File: config.mk
export PLATFORM = asap7
export DESIGN_NAME = truth_table_sweeper
export DESIGN_NICKNAME = d
export VERILOG_FILES = /design/src/rtl/truth_table_sweeper.sv
export SDC_FILE = /design/constraint.sdc
export NUM_CORES = 1
export LEC_CHECK = 0
export ABC_AREA = 0
export ABC_CLOCK_PERIOD_IN_PS = 495
export BUFFER_PORTS_ARGS = -buffer_cell BUFx2_ASAP7_75t_R
export CORE_MARGIN = 3
export CORE_UTILIZATION = 53
export CORNER = WC
export CTS_CLUSTER_DIAMETER = 10
export DETAILED_ROUTE_END_ITERATION = 10
export HOLD_SLACK_MARGIN = 6.0
export PLACE_DENSITY = 0.78
export SYNTH_ARGS = -nofsm -noshare
export SYNTH_HDL_FRONTEND = slang
export SYNTH_SLANG_ARGS = --single-unit
File: constraint.sdc
# times in ps, capacitances in fF
create_clock -name clk -period 495 [get_ports clk]
set_clock_uncertainty 15 [all_clocks]
set_input_delay 74.25 -clock clk [delete_from_list [all_inputs] [get_ports clk]]
set_output_delay 74.25 -clock clk [all_outputs]
set_load 2 [all_outputs]
File: src/rtl/truth_table_sweeper.sv
// truth_table_sweeper: walks all 16 {x,y,w,z} vectors into a 4-input function,
// samples its response after a settle window and scores it against a truth table.
module truth_table_sweeper #(
   parameter int unsigned SETTLE   = 1,
   parameter logic [15:0] EXPECTED = 16'h7310
) (
   input  logic        clk,
   input  logic        reset,
   input  logic        start,
   input  logic        s_in,
   output logic [3:0]  vec_out,
   output logic        busy,
   output logic        done,
   output logic [15:0] captured,
   output logic        pass,
   output logic [4:0]  mismatch_count,
   output logic [3:0]  first_fail,
   output logic        fail_valid
);

   localparam int unsigned CNT_W = 8;
   localparam int unsigned VEC_W = 4;
   localparam int unsigned SIG_W = 16;
   localparam int unsigned MM_W  = 5;

   localparam logic [1:0] IDLE   = 2'd0;
   localparam logic [1:0] HOLD   = 2'd1;
   localparam logic [1:0] SAMPLE = 2'd2;
   localparam logic [1:0] DONE   = 2'd3;

   localparam logic [CNT_W-1:0] SETTLE_CNT = CNT_W'(SETTLE);
   localparam logic [VEC_W-1:0] LAST_VEC   = VEC_W'(15);

   logic [1:0]       state_q, state_d;
   logic [CNT_W-1:0] cnt_q, cnt_d;
   logic [VEC_W-1:0] vec_d;
   logic             busy_d, done_d, pass_d, fail_valid_d;
   logic [SIG_W-1:0] captured_d;
   logic [MM_W-1:0]  mismatch_count_d;
   logic [VEC_W-1:0] first_fail_d;

   // State, counter and all outputs are registered; reset clears everything.
   always_ff @(posedge clk or posedge reset) begin
      if (reset) begin
         state_q        <= IDLE;
         cnt_q          <= '0;
         vec_out        <= '0;
         busy           <= 1'b0;
         done           <= 1'b0;
         captured       <= '0;
         pass           <= 1'b0;
         mismatch_count <= '0;
         first_fail     <= '0;
         fail_valid     <= 1'b0;
      end else begin
         state_q        <= state_d;
         cnt_q          <= cnt_d;
         vec_out        <= vec_d;
         busy           <= busy_d;
         done           <= done_d;
         captured       <= captured_d;
         pass           <= pass_d;
         mismatch_count <= mismatch_count_d;
         first_fail     <= first_fail_d;
         fail_valid     <= fail_valid_d;
      end
   end

   // Next-state and next-output logic for the sweep sequencer.
   always_comb begin
      state_d          = state_q;
      cnt_d            = cnt_q;
      vec_d            = vec_out;
      busy_d           = busy;
      done_d           = done;
      captured_d       = captured;
      pass_d           = pass;
      mismatch_count_d = mismatch_count;
      first_fail_d     = first_fail;
      fail_valid_d     = fail_valid;

      case (state_q)
         IDLE, DONE: begin
            // start is only honoured when no sweep is running
            if (start) begin
               state_d          = HOLD;
               cnt_d            = '0;
               vec_d            = '0;
               busy_d           = 1'b1;
               done_d           = 1'b0;
               captured_d       = '0;
               pass_d           = 1'b0;
               mismatch_count_d = '0;
               first_fail_d     = '0;
               fail_valid_d     = 1'b0;
            end
         end
         HOLD: begin
            // HOLD lasts SETTLE+1 cycles; leave on the edge the counter hits SETTLE
            cnt_d = cnt_q + CNT_W'(1);
            if (cnt_q == SETTLE_CNT) begin
               state_d = SAMPLE;
            end
         end
         SAMPLE: begin
            captured_d[vec_out] = s_in;
            if (s_in != EXPECTED[vec_out]) begin
               mismatch_count_d = mismatch_count + MM_W'(1);
               if (!fail_valid) begin
                  first_fail_d = vec_out;
                  fail_valid_d = 1'b1;
               end
            end
            if (vec_out != LAST_VEC) begin
               vec_d   = vec_out + VEC_W'(1);
               cnt_d   = '0;
               state_d = HOLD;
            end else begin
               state_d = DONE;
               busy_d  = 1'b0;
               done_d  = 1'b1;
               pass_d  = (captured_d == EXPECTED);
            end
         end
         default: begin
            state_d = IDLE;
         end
      endcase
   end

endmodule

# After elaboration in Yosys (flattened, before gate mapping)
# Memory sizes are Yosys's and may differ from the RTL's.
# Index checks and enable logic that the tools add are counted.
totals:
  regBits: 43
  latch_bits: 0
  ram_bits: 0
  mem_bits_ro: 16
  inputBits: 4
  out_inout_bits: 33
  mem_count: 1
classes:
  addsub: 3
  mul: 0
  n_div: 0
  n_lt_le_gt_ge: 2
  n_eq_ne: 13
  shifts: 0
  mux: 32
  bitwise: 0
  reduce_logical: 11
memory_table:
  columns: ["memory", "depth", "width", "rd", "rd_ports_with_merged_regs", "write_ports", "line_no", "text"]
  rows:
  - ["(name not given)", 16, 1, 1, 0, 0, "107", "if (s_in != EXPECTED[vec_out]) begin"]
ops:
  columns: ["operator", "n"]
  rows:
  - ["$pmux W16 S2", 1]
  - ["$pmux W8 S3", 1]
  - ["$bwmux W16", 1]
  - ["$eq A16 B15 Y1 const B", 1]
  - ["$mux W16", 1]
  - ["$mux W4", 4]
  - ["$mux W8", 2]
  - ["$pmux W4 S2", 2]
  - ["$ne A2 B2 Y1 const B", 6]
  - ["$mux W5", 2]
  - ["$pmux W5 S2", 1]
  - ["$reduce_and A3 Y1", 3]
  - ["$add A8 B1 Y8 const B", 1]
  - ["$eq A8 B1 Y1 const B", 1]
  - ["$mux W1", 8]
  - ["$pmux W1 S2", 4]
  - ["$mux W2", 3]
  - ["$pmux W2 S3", 1]
  - ["$reduce_and A2 Y1", 3]
  - ["$add A5 B1 Y5 const B", 1]
  - ["$lt A4 B5 Y1 const B", 1]
  - ["$add A4 B1 Y4 const B", 1]
  - ["$demux W1 S4", 1]
  - ["$eq A2 B2 Y1 const B", 2]
  - ["9 further kinds", 9]

# Depth between registers and ports, before layout
# Gate-level depths: netlist of the first run.
logic_depth:
  ltp_word: 8
  mapped_depth: 8
  depth_no_buf: 6

# Worst setup path before layout of the first run
# OpenSTA, ideal clock, no wires.
synth_path:
  path_kind: "register -> register"
  start: "register vec_out[3]"
  end: "register pass"
  setup_ps: 38.5
  arrival_ps: 466.1
  setup_slack_ps: -24.6
  path_stages_with_launch: 8
  period_less_slack_ps: 519.6
  path_cell_list: "DFFASRHQNx1 -> BUFx6f -> OR4x1 -> OR3x1 -> AO221x1 -> OR5x1 -> OR5x1 -> OAI21x1"
synth_between:
  elab_chain_cells: 8
synth_lines:
  columns: ["element", "line_no", "text"]
  rows:
  - ["start: declaration", "11", "output logic [3:0] vec_out,"]
  - ["start signal: assignment", "58", "vec_out <= vec_d;"]
  - ["$lt A4 B5 Y1 (implied by the code) / $ge A4 B1 Y1 (equally long branches)", "106", "captured_d[vec_out] = s_in;"]
  - ["$logic_and A1 B1 Y1 (implied by the code)", "106", null]
  - ["$mux W1 (implied by the code)", "106", null]
  - ["$demux W1 S4", "106", null]
  - ["$bwmux W16", "106", null]
  - ["$eq A16 B15 Y1", "122", "pass_d = (captured_d == EXPECTED);"]
  - ["$mux W1", "114", "if (vec_out != LAST_VEC) begin"]
  - ["$pmux W1 S2", "82", "case (state_q)"]
  - ["end signal: assignment", "62", "pass <= pass_d;"]
  - ["end: declaration", "15", "output logic pass,"]
# Parallel ways exist; a longest one is shown, timed or not. The select of a mux whose other input is x is not followed.
# A chain may end at the register's enable or synchronous reset.

# Final worst setup path of the first run
layout_path:
  start: "register vec_out[1]"
  end: "register pass"
# The elaborated chain is that of the path after synthesis.

==> key figures, run 1 <==
Run status
  – Status: finished, violations left
  – Failing checks: negative setup slack

Power and ir drop
  – Internal: ~180 uW
  – Max VDD drop: between 2000 and 2500 uV
  – Seq pwr share: ~30%
  – Sw frac: between 40 and 50%
  – P per Cell Area: 7000 nW/um^2
  – Design Power: about 320 uW
  – Sw power: ~140 uW
  – P_leak: 503 nW
  – Combinational fraction of design power: 55.7%
  – Clock network power share: between 10% and 20%

Logic synthesis
  – Fraction of the yosys area taken by sequential cells: approximately 43%
  – Synth area leader: DFFASRHQNx1
  – Count of different cell masters after synthesis: 29
  – Warnings from Yosys: 1
  – Post-synth top area share: between 40% and 50%
  – Mapped cell area: about 38 um^2
  – Average instance area after synthesis: approximately 0.14 um^2
  – Post-Syn Instances: 278
  – Synth area leaders: DFFASRHQNx1, AO21x1, BUFx2
  – Yosys reg bits: 43

Global routing
  – Largest net degree at the start of global routing: 25
  – Grt ovf: 0
  – First-pass GRT wire length: between 1000 and 1500 um
  – Vias in the first global route: 2639
  – Tot GR Track Use: under 10%

Worst setup path
  – Crit Reg-Reg Endpoint: pass
  – Critical Path RT: 534 ps
  – Crit path arrival time: 557 ps
  – Critical path type: reg2reg
  – Crit. End Element: register
  – CP startpoint kind: register
  – Flop-to-flop setup slack: -23 ps
  – Critical-path maximum fanout: 5
  – Reg2Reg Depth: 7
  – Worst Setup SP: vec_out[1]
  – Worst R2R Start: vec_out[1]

Cells and area
  – Register area: roughly 16 um^2
  – # diodes: 0
  – P&R area growth vs syn: 20.8%
  – Fraction of layout cells with a size suffix above 1: 31.3%
  – Area used by multi-input combinational logic: between 15 and 20 um^2
  – Layout fillers: ~380
  – Final Net Count: approximately 370

STA
  – Setup violations, final: 2
  – Pins over their slew limit: 0
  – Max-slew headroom at the worst pin: about half
  – Setup TNS: -23.0 ps
  – Slew @ Worst Pin: between 150 and 200 ps
  – Period minus WS final: roughly 520 ps
  – Crit share post-route: 105%
  – RSZ-0062 raised after global routing: true
  – Worst setup margin: -23.0 ps
  – F_max: around 1.9 GHz
  – Fin. Hold Viols: 0

Detailed routing
  – DRT Wirelength: approximately 830 um
  – Post-route ant nets: 0
  – Vias: approximately 3000
  – M3 wire length: around 400 um
  – Drt wl/cell: 1.93 um
  – Wl on M2: 325 um
  – M4 WL post-DR: around 80 um
  – Post-route DRC: 0
  – 1st-pass router iterations: 4
  – Vias per inst: 6.88
  – DR iter-0 viols: 109

CTS
  – CTS H-tree lvls: 2
  – Clock insertion delay at the later pin of the skew report: roughly 83 ps
  – CTS Buffer Depth: 2
  – Clk root buf: BUFx2
  – Post-CTS Setup Inserts: 0
  – Reg clk slew, reported paths: roughly 62 ps
  – TritonCTS clock tree: done
  – Sink Count: 43
  – TritonCTS Buffers: 5

Floorplanning
  – Die Footprint: about 210 um^2
  – Die Ht: 14.5 um
  – Core area: 68.2 um^2
  – Chip width: about 14 um
  – Starting Density: a little under three fifths
  – Row count: 30
  – Top Ports: 37

Run
  – MaxCap Viol Count: 0

Hold path
  – Hold crit path type: in2async

Place
  – GPL Wtd Cong: between 0.5 and 0.6
  – HPWL after detailed placement: around 660 um
  – Number of port buffers: 36
-- worst max-delay path: stages (launching register included) --
cell         delay (ps)
DFFASRHQNx1         124
INVx1                48
BUFx2                50
AND5x1               39
AO221x1              48
OR5x1                69
OR5x1                79
OAI21x1              16
-- state kept, by name, indices dropped and copies added (netlist names) --
name / count
pass: 1
first_fail: 4
captured: 16
fail_valid: 1
busy: 1
state_q: 2
vec_out: 4
mismatch_count: 5
done: 1
cnt_q: 8
-- worst max path at each step --
| stage | to | slack [ps] | cells after the start |
|---|---|---|---|
| finish | pass | -23 | 7 |
| global route | pass | -32 | 7 |
| CTS | pass | -19 | 7 |
| detailed placement | pass | -8 | 7 |
| global placement | pass | -5 | 7 |
| floorplan | pass | -25 | 7 |
-- final cells by class --
cell class	instances	share of cell area, %
multi-input cells	164	38.4
flip-flops and latches	43	35.6
repair buffers	74	12.5
tie cells	43	4.11
well taps	60	3.82
inverters	39	3.79
clock buffers	7	1.62
clock inverters	1	0.159
-- layout by cell type, fill, tap and decap left out, types with 5 or more instances in the layout --
cell type     n
AND2x2        5
AND3x1       10
AND4x1        8
AND5x1        6
AO21x1       27
AO32x1       12
BUFx2        71
DFFASRHQNx1  43
INVx1        37
NAND2x1      12
NOR2x1        5
OA21x2       12
OAI21x1      10
OAI22x1       7
OR3x1        14
OR4x1        11
OR5x1         5
TIEHIx1      43
-- Yosys cell counts --
cell         instances
BUFx2               29
BUFx3                1
AO221x1              3
AND3x1              10
AO21x1              27
OA31x2               2
OR4x1               11
OR5x1                5
DFFASRHQNx1         43
AOI22x1              1
XOR2x2               2
AND2x2               5
AND5x1               6
AND4x1               8
OR2x2                4
AO32x1              12
AO31x2               4
OR3x1               14
NAND2x1             12
TIEHIx1              1
OA211x2              1
INVx1               39
OAI21x1             10
OAI22x1              7
AOI21x1              1
BUFx6f               1
XNOR2x2              1
NOR2x1               6
OA21x2              12
-- kinds of logic after synthesis --
logic type,Yosys count,share of synthesized area [%]
other cells,1,0.115
flops,43,43.0
simple gates,81,20.3
xor+xnor,3,1.27
buf+inv,70,10.7
compound gates,80,24.7
-- routing by layer --
metal / share of wire [%] / vias to the layer above / track usage, %
M1: - / 1123 / -
M2: 39 / 1596 / 11.1
M3: 48 / 219 / 9.10
M4: 9.6 / 28 / 1.72
M5: 3.4 / 0 / 1.29
M6: 0 / 0 / 0
M7: 0 / - / 0
-- per-stage QoR --
step	hold WS (ps)	area [um^2]	utilization, %	setup slack, ps	std cells
final	28.0	45.8	67.1	-23.0	431
after global routing	26.5	45.8	67.1	-31.5	431
after detailed placement	69.3	44.8	65.7	-8.16	422
after CTS	27.9	45.7	67.0	-18.6	431
after global placement	67.8	44.8	65.7	-4.83	422
after floorplan	64.1	39.8	-	-24.6	320
-- what timing repair did --
item                                    CTS  global route
hold endpoints to repair                 23             0
gates resized for setup                   1             2
pin swaps                                 0             0
endpoints found under the setup margin    4             7
hold buffers                              1             0
-- power by group through the flow --
| stage | clock [mW] | combinational (mW) | sequential [mW] |
|---|---|---|---|
| 3_5_place_dp | 0 | 0.177 | 0.0968 |
| 5_1_grt | 0.0500 | 0.189 | 0.0965 |
| 6_report | 0.0469 | 0.179 | 0.0950 |
| 2_1_floorplan | 0 | 0.136 | 0.0941 |
| 4_1_cts | 0.0471 | 0.178 | 0.0951 |
| 3_3_place_gp | 0 | 0.176 | 0.0964 |
No activity file was read; power rests on OpenSTA's default activity.
==> run 2, diff against run 1 <==
--- a/config.mk
+++ b/config.mk
@@ -14,7 +14,7 @@
 export CTS_CLUSTER_DIAMETER = 10
 export DETAILED_ROUTE_END_ITERATION = 10
 export HOLD_SLACK_MARGIN = 6.0
-export PLACE_DENSITY = 0.78
+export PLACE_DENSITY_LB_ADDON = 0.25
 export SYNTH_ARGS = -nofsm -noshare
 export SYNTH_HDL_FRONTEND = slang
 export SYNTH_SLANG_ARGS = --single-unit
==> key figures, run 2 (synthesized netlist as in run 1, its figures left out) <==
Global routing
  – First-pass GRT wire length: 1350 um (+0.75%)
  – Vias in the first global route: 2636 (-0.11%)
  – Largest net degree at the start of global routing: 25 (unchanged)
  – Grt ovf: 0 (unchanged)
  – Tot GR Track Use: 4.84% (+0.058 points)

Floorplanning
  – Top Ports: 37 (unchanged)
  – Core area: 68.2 um^2 (unchanged)
  – Die Footprint: 209 um^2 (unchanged)
  – Starting Density: 55.6% (unchanged)
  – Chip width: 14.5 um (unchanged)
  – Die Ht: 14.5 um (unchanged)
  – Row count: 30 (unchanged)

Worst setup path
  – CP startpoint kind: register
  – Slowest cell on crit path: DFFASRHQNx1
  – Crit path arrival time: 547 ps (-9 ps)
  – Setup crit end: pass
  – Worst R2R Start: vec_out[1]
  – Critical Path Stages: 6 (-1)
  – Worst Setup SP: vec_out[1]
  – Top delay family on crit path: simple AND/OR/NAND/NOR gates
  – Reg2Reg Depth: 6 (-1)
  – Critical-path maximum fanout: 7 (+2)
  – Critical Path RT: 534 ps (about the same)
  – Crit Reg-Reg Endpoint: pass
  – Most frequent CP cell: OR5x1
  – Max incr delay on CP: 125 ps (+2 ps)
  – CP bufs+invs: 1 (-1)
  – Crit. End Element: register
  – Critical path type: reg2reg
  – Flop-to-flop setup slack: -13 ps (+10 ps)
  – Crit path cell chain: BUFx2 -> OR5x1 -> AO221x1 -> OR5x1 -> OR5x1 -> OAI21x1

Detailed routing
  – 1st-pass router iterations: 4 (unchanged)
  – DR iter-0 viols: 92 (-16%)
  – Post-route ant nets: 0 (unchanged)
  – Drt wl/cell: 1.94 um (+0.37%)
  – Post-route DRC: 0 (unchanged)
  – Vias: 2991 (+0.84%)
  – Vias per inst: 6.92 (+0.61%)
  – DRT Wirelength: 838 um (+0.60%)

Cells and area
  – Final Net Count: 375 (+0.27%)
  – Finished Layout Cells: 432 (+0.23%)
  – Layout fillers: 376 (-1.6%)
  – Most frequent cells in the layout: BUFx2, DFFASRHQNx1, TIEHIx1
  – Final core utilization: 67.3% (+0.13 points)
  – Top reg by flops: captured
  – Fraction of layout cells with a size suffix above 1: 30.9% (-0.35 points)
  – # diodes: 0 (unchanged)
  – Register area: 16.3 um^2 (unchanged)
  – Area used by multi-input combinational logic: 17.5 um^2 (-0.33%)
  – P&R area growth vs syn: 21.0%
  – Commonest non-fill, non-tap cell in the layout: BUFx2
  – Max FFs per register: 16 (unchanged)
  – Top flop regs: captured x16, cnt_q x8, mismatch_count x5

Power and ir drop
  – P per Cell Area: 7100 nW/um^2 (+1.4%)
  – Design Power: 326 uW (+1.6%)
  – P_leak: 508 nW (+0.90%)
  – Max VDD drop: 2260 uV (+3.8%)

CTS
  – CTS H-tree lvls: 2 (unchanged)
  – Reg clk slew, reported paths: 61 ps (about the same)
  – Clock insertion delay at the later pin of the skew report: 82 ps (about the same)
  – TritonCTS clock tree: done
  – Clk root buf: BUFx2
  – CTS Buffer Depth: 2 (unchanged)
  – TritonCTS Buffers: 5 (unchanged)
  – Sink Count: 43 (unchanged)

Place
  – Placed insts: 422 (unchanged)
  – Number of port buffers: 36 (unchanged)
  – HPWL after detailed placement: 671 um (+1.6%)
  – GPL Wtd Cong: 0.552 (+1.1%)

STA
  – Min Hold Slack: 20.0 ps (-8.05 ps)
  – Period minus WS final: 508 ps (-9.53 ps)
  – Pins over their slew limit: 0 (unchanged)
  – F_max: 1.97 GHz (+1.9%)
  – Worst setup margin: -13.4 ps (+9.53 ps)
  – Setup violations, final: 1 (-1)
  – Crit share post-route: 103% (-1.9 points)
  – RSZ-0062 raised after global routing: true
  – Slew @ Worst Pin: 132 ps (-27.3 ps)
  – Fin. Hold Viols: 0 (unchanged)
  – Max-slew headroom at the worst pin: 58.7% (+8.5 points)
  – Setup TNS: -13.4 ps (+9.61 ps)

Run status
  – Status: finished, violations left
  – Failing checks: negative setup slack

Run
  – MaxCap Viol Count: 0 (unchanged)

Hold path
  – Hold crit path type: in2async
[run 2: metrics by stage]
stage               setup slack, ps  area [um^2]
finish                        -13.4         45.9
global route                  -26.4         45.9
CTS                           -13.2         45.9
detailed placement            -4.08         44.7
global placement              -1.83         44.7
floorplan                     -24.6         39.8
[run 2: worst register-to-register path, stage delays in order, from the launching register on]
cell and delay, ps:
DFFASRHQNx1 125, BUFx2 57, OR5x1 73, AO221x1 48, OR5x1 69, OR5x1 78, OAI21x1 15
[run 2: worst min-delay path by stage]
stage | slack, ps | from | endpoint
final | 20 | reset | first_fail[1]
after CTS | 20 | reset | first_fail[1]
after global placement | 68 | busy | busy
after global routing | 20 | reset | first_fail[1]
after detailed placement | 69 | cnt_q[0] | cnt_q[0]
after floorplan | 64 | pass | pass
[run 2: repair_timing]
action | CTS | global route
gates resized for setup | 0 | 1
hold buffers | 1 | 0
pin swaps | 1 | 0
setup buffers | 1 | 0
setup endpoints to repair | 1 | 7
endpoints found under the hold margin | 19 | 0
[run 2: routing by layer]
layer | vias to the layer above | share of wire (%) | routed length (um) | track usage (%)
M1 | 1125 | - | - | -
M2 | 1625 | 39 | 328 | 11.3
M3 | 214 | 48 | 402 | 9.14
M4 | 27 | 9.9 | 83 | 1.94
M5 | 0 | 2.9 | 24 | 1.10
M6 | 0 | 0 | 0 | 0
M7 | - | 0 | 0 | 0
[run 2: cell type report]
type | count | area share (%)
Tie cell | 43 | 4.10
Tap cell | 60 | 3.81
Clock buffer | 8 | 2.13
Sequential cell | 43 | 35.5
Inverter | 39 | 3.75
Timing Repair Buffer | 75 | 12.5
Multi-Input combinational cell | 164 | 38.2
[run 2: power by group]
group,total [mW],leakage [nW],internal [mW],switching (mW)
clock,0.0536,17.4,0.0280,0.0256
sequential,0.0948,83.9,0.0794,0.0154
combinational,0.177,406,0.0766,0.100
==> run 3, diff against run 2 <==
--- a/config.mk
+++ b/config.mk
@@ -5,7 +5,7 @@
 export SDC_FILE = /design/constraint.sdc
 export NUM_CORES = 1
 export LEC_CHECK = 0
-export ABC_AREA = 0
+export ABC_AREA = 1
 export ABC_CLOCK_PERIOD_IN_PS = 495
 export BUFFER_PORTS_ARGS = -buffer_cell BUFx2_ASAP7_75t_R
 export CORE_MARGIN = 3
==> key figures, run 3 <==
CTS
  – TritonCTS Buffers: 5 (unchanged)
  – TritonCTS clock tree: done
  – CTS Buffer Depth: 2 (unchanged)
  – Sink Count: 43 (unchanged)
  – Post-CTS sizing: 0 (unchanged)
  – Reg clk slew, reported paths: 63 ps (about the same)
  – Clk root buf: BUFx2
  – Clock insertion delay at the later pin of the skew report: 82 ps (about the same)
  – CTS H-tree lvls: 2 (unchanged)

Detailed routing
  – Vias per inst: 6.08 (-12%)
  – DRT Wirelength: 804 um (-4.1%)
  – Post-route DRC: 0 (unchanged)
  – DR iter-0 viols: 55 (-40%)
  – Post-route ant nets: 0 (unchanged)
  – Vias: 2828 (-5.4%)
  – 1st-pass router iterations: 4 (unchanged)
  – Drt wl/cell: 1.73 um (-11%)

STA
  – Min Hold Slack: 21.6 ps (+1.64 ps)
  – Slew @ Worst Pin: 143 ps (+10.9 ps)
  – Pins over their slew limit: 0 (unchanged)
  – Fin. Hold Viols: 0 (unchanged)
  – Max-slew headroom at the worst pin: 55.3% (-3.4 points)
  – Period minus WS final: 469 ps (-39.2 ps)
  – RSZ-0062 raised after global routing: false
  – Crit share post-route: 94.8% (-7.9 points)
  – F_max: 2.13 GHz (+8.4%)
  – Setup TNS: 0 ps (+13.4 ps)
  – Setup violations, final: 0 (-1)

Place
  – Placed insts: 455 (+7.8%)
  – Number of port buffers: 36 (unchanged)
  – HPWL after detailed placement: 673 um (+0.21%)
  – GPL Wtd Cong: 0.536 (-3.0%)

Cells and area
  – Most frequent cells in the layout: BUFx2, NAND2x1, INVx1, DFFASRHQNx1, TIEHIx1
  – Final Net Count: 404 (+7.7%)
  – Top reg by flops: captured
  – Top flop regs: captured x16, cnt_q x8, mismatch_count x5
  – Final core utilization: 63.4% (-3.9 points)
  – # diodes: 0 (unchanged)
  – Commonest non-fill, non-tap cell in the layout: BUFx2
  – Max FFs per register: 16 (unchanged)
  – P&R area growth vs syn: 15.4%
  – Fraction of layout cells with a size suffix above 1: 25.2% (-5.7 points)
  – Finished Layout Cells: 465 (+7.6%)
  – Layout fillers: 468 (+24%)

Power and ir drop
  – P per Cell Area: 5860 nW/um^2 (-17%)
  – Sw power: 136 uW (-3.9%)
  – Combinational fraction of design power: 52.5% (-1.9 points)
  – Sw frac: 47.8% (+4.4 points)
  – Internal: 148 uW (-20%)
  – Max VDD drop: 2090 uV (-7.8%)
  – Clock network power share: 16.4% (about the same)
  – P_leak: 534 nW (+5.2%)
  – Seq pwr share: 31.1% (+2.0 points)

Logic synthesis
  – Synth area leaders: DFFASRHQNx1, OAI21x1, NAND2x1
  – Average instance area after synthesis: 0.133 um^2 (-2.8%)
  – Yosys reg bits: 43 (unchanged)
  – Fraction of the yosys area taken by sequential cells: 38.8% (-4.2 points)
  – Mapped cell area: 42.0 um^2 (+11%)
  – Async set-reset flop share out of synthesis: 100% (unchanged)
  – Post-synth top area share: 38.8% (-4.2 points)
  – Warnings from Yosys: 1 (unchanged)
  – Most common cell in the synthesized netlist: NAND2x1
  – Main flop type after synthesis: DFFASRHQNx1
  – Post-synth top cells: NAND2x1, INVx1, DFFASRHQNx1, NOR2x1, OAI21x1
  – Synth area leader: DFFASRHQNx1
  – Count of different cell masters after synthesis: 31 (+6.9%)
  – Post-Syn Instances: 317 (+14%)

Global routing
  – M2 usage: 10.3% (-0.99 points)
  – Grt ovf: 0 (unchanged)
  – Largest net degree at the start of global routing: 24 (-4.0%)
  – First-pass GRT wire length: 1320 um (-2.3%)
  – Grt peak-use layer: M2
  – M4 global-route usage: 1.84% (-0.099 points)
  – M3 usage: 8.48% (-0.66 points)
  – Tot GR Track Use: 4.44% (-0.40 points)
  – Vias in the first global route: 2563 (-2.8%)

Floorplanning
  – Die Ht: 14.9 um (+3.1%)
  – Row count: 32 (+6.7%)
  – Core area: 76.5 um^2 (+12%)
  – Starting Density: 54.9% (-0.64 points)
  – Die Footprint: 222 um^2 (+6.3%)
  – Chip width: 14.9 um (+3.1%)
  – Top Ports: 37 (unchanged)

Worst setup path
  – Critical-path maximum fanout: 7 (unchanged)
  – Crit. End Element: register
  – CP startpoint kind: register
  – Worst Setup SP: vec_out[2]
  – Crit path arrival time: 512 ps (-36 ps)
  – Critical path type: reg2reg
  – Critical Path RT: 537 ps (+4 ps)
  – Worst R2R Start: vec_out[2]

Run
  – MaxCap Viol Count: 0 (unchanged)

Run status
  – Status: completed

Hold path
  – Hold crit path type: in2async
## run 3: metal layers
| layer | part of all wire (%) | up-vias | wire length [um] |
|---|---|---|---|
| M1 | - | 1124 | - |
| M2 | 42 | 1537 | 335 |
| M3 | 46 | 144 | 369 |
| M4 | 11 | 23 | 85 |
| M5 | 1.7 | 0 | 14 |
| M6 | 0 | 0 | 0 |
| M7 | 0 | - | 0 |
## run 3: path summary, 6_finish.rpt
| path | end | slack, ps | cells after the start |
|---|---|---|---|
| setup / recovery | cnt_q[5] | 26 | 8 |
| max in group asynchronous | captured[11] | 303 | 4 |
| hold / removal | first_fail[0] | 22 | 3 |
| hold reg to reg | mismatch_count[2] | 65 | 1 |
| min in group clk | cnt_q[6] | 42 | 4 |
| setup reg to reg | cnt_q[5] | 26 | 8 |
## run 3: layout make-up
type	count	area [um^2]	area share [%]
Tap cell	64	1.87	3.85
Sequential cell	43	16.3	33.6
Clock buffer	7	0.744	1.53
Clock inverter	1	0.0729	0.150
Inverter	56	2.77	5.71
Timing Repair Buffer	52	3.82	7.87
Tie cell	43	1.88	3.88
Multi-Input combinational cell	199	21.1	43.4
## run 3: metrics by stage
stage / cell area, um^2 / setup WS, ps / power [mW]
floorplan: 43.9 / 61.1 / 0.219
global placement: 47.5 / 35.9 / 0.239
detailed placement: 47.5 / 29.1 / 0.240
CTS: 48.4 / 20.0 / 0.286
global route: 48.5 / 1.08 / 0.299
finish: 48.5 / 25.8 / 0.284
## run 3: logic make-up after synthesis
family | synth area share [%]
xor+xnor | 1.91
simple gates | 26.6
buf+inv | 11.0
compound gates | 21.5
other cells | 0.104
flops | 38.8
## run 3: critical path, cell delays in order, from the launching register on
cell	delay, ps
DFFASRHQNx1	155
NOR2x2	43
NAND2x2	34
NOR2x2	29
NOR2x2	42
INVx4	20
OR3x1	56
AND2x4	37
NOR2x2	14
## run 3: what timing repair did
item,4_1_cts,5_1_grt
setup buffers,0,1
hold endpoints to repair,20,0
setup endpoints to repair,0,1
hold buffers,1,0
## run 3: power by group through the flow
stage | sequential (mW) | clock, mW | combinational (mW)
after floorplan | 0.0851 | 0 | 0.134
after global placement | 0.0902 | 0 | 0.149
after detailed placement | 0.0906 | 0 | 0.150
after CTS | 0.0888 | 0.0476 | 0.150
after global routing | 0.0898 | 0.0498 | 0.159
final | 0.0884 | 0.0465 | 0.149
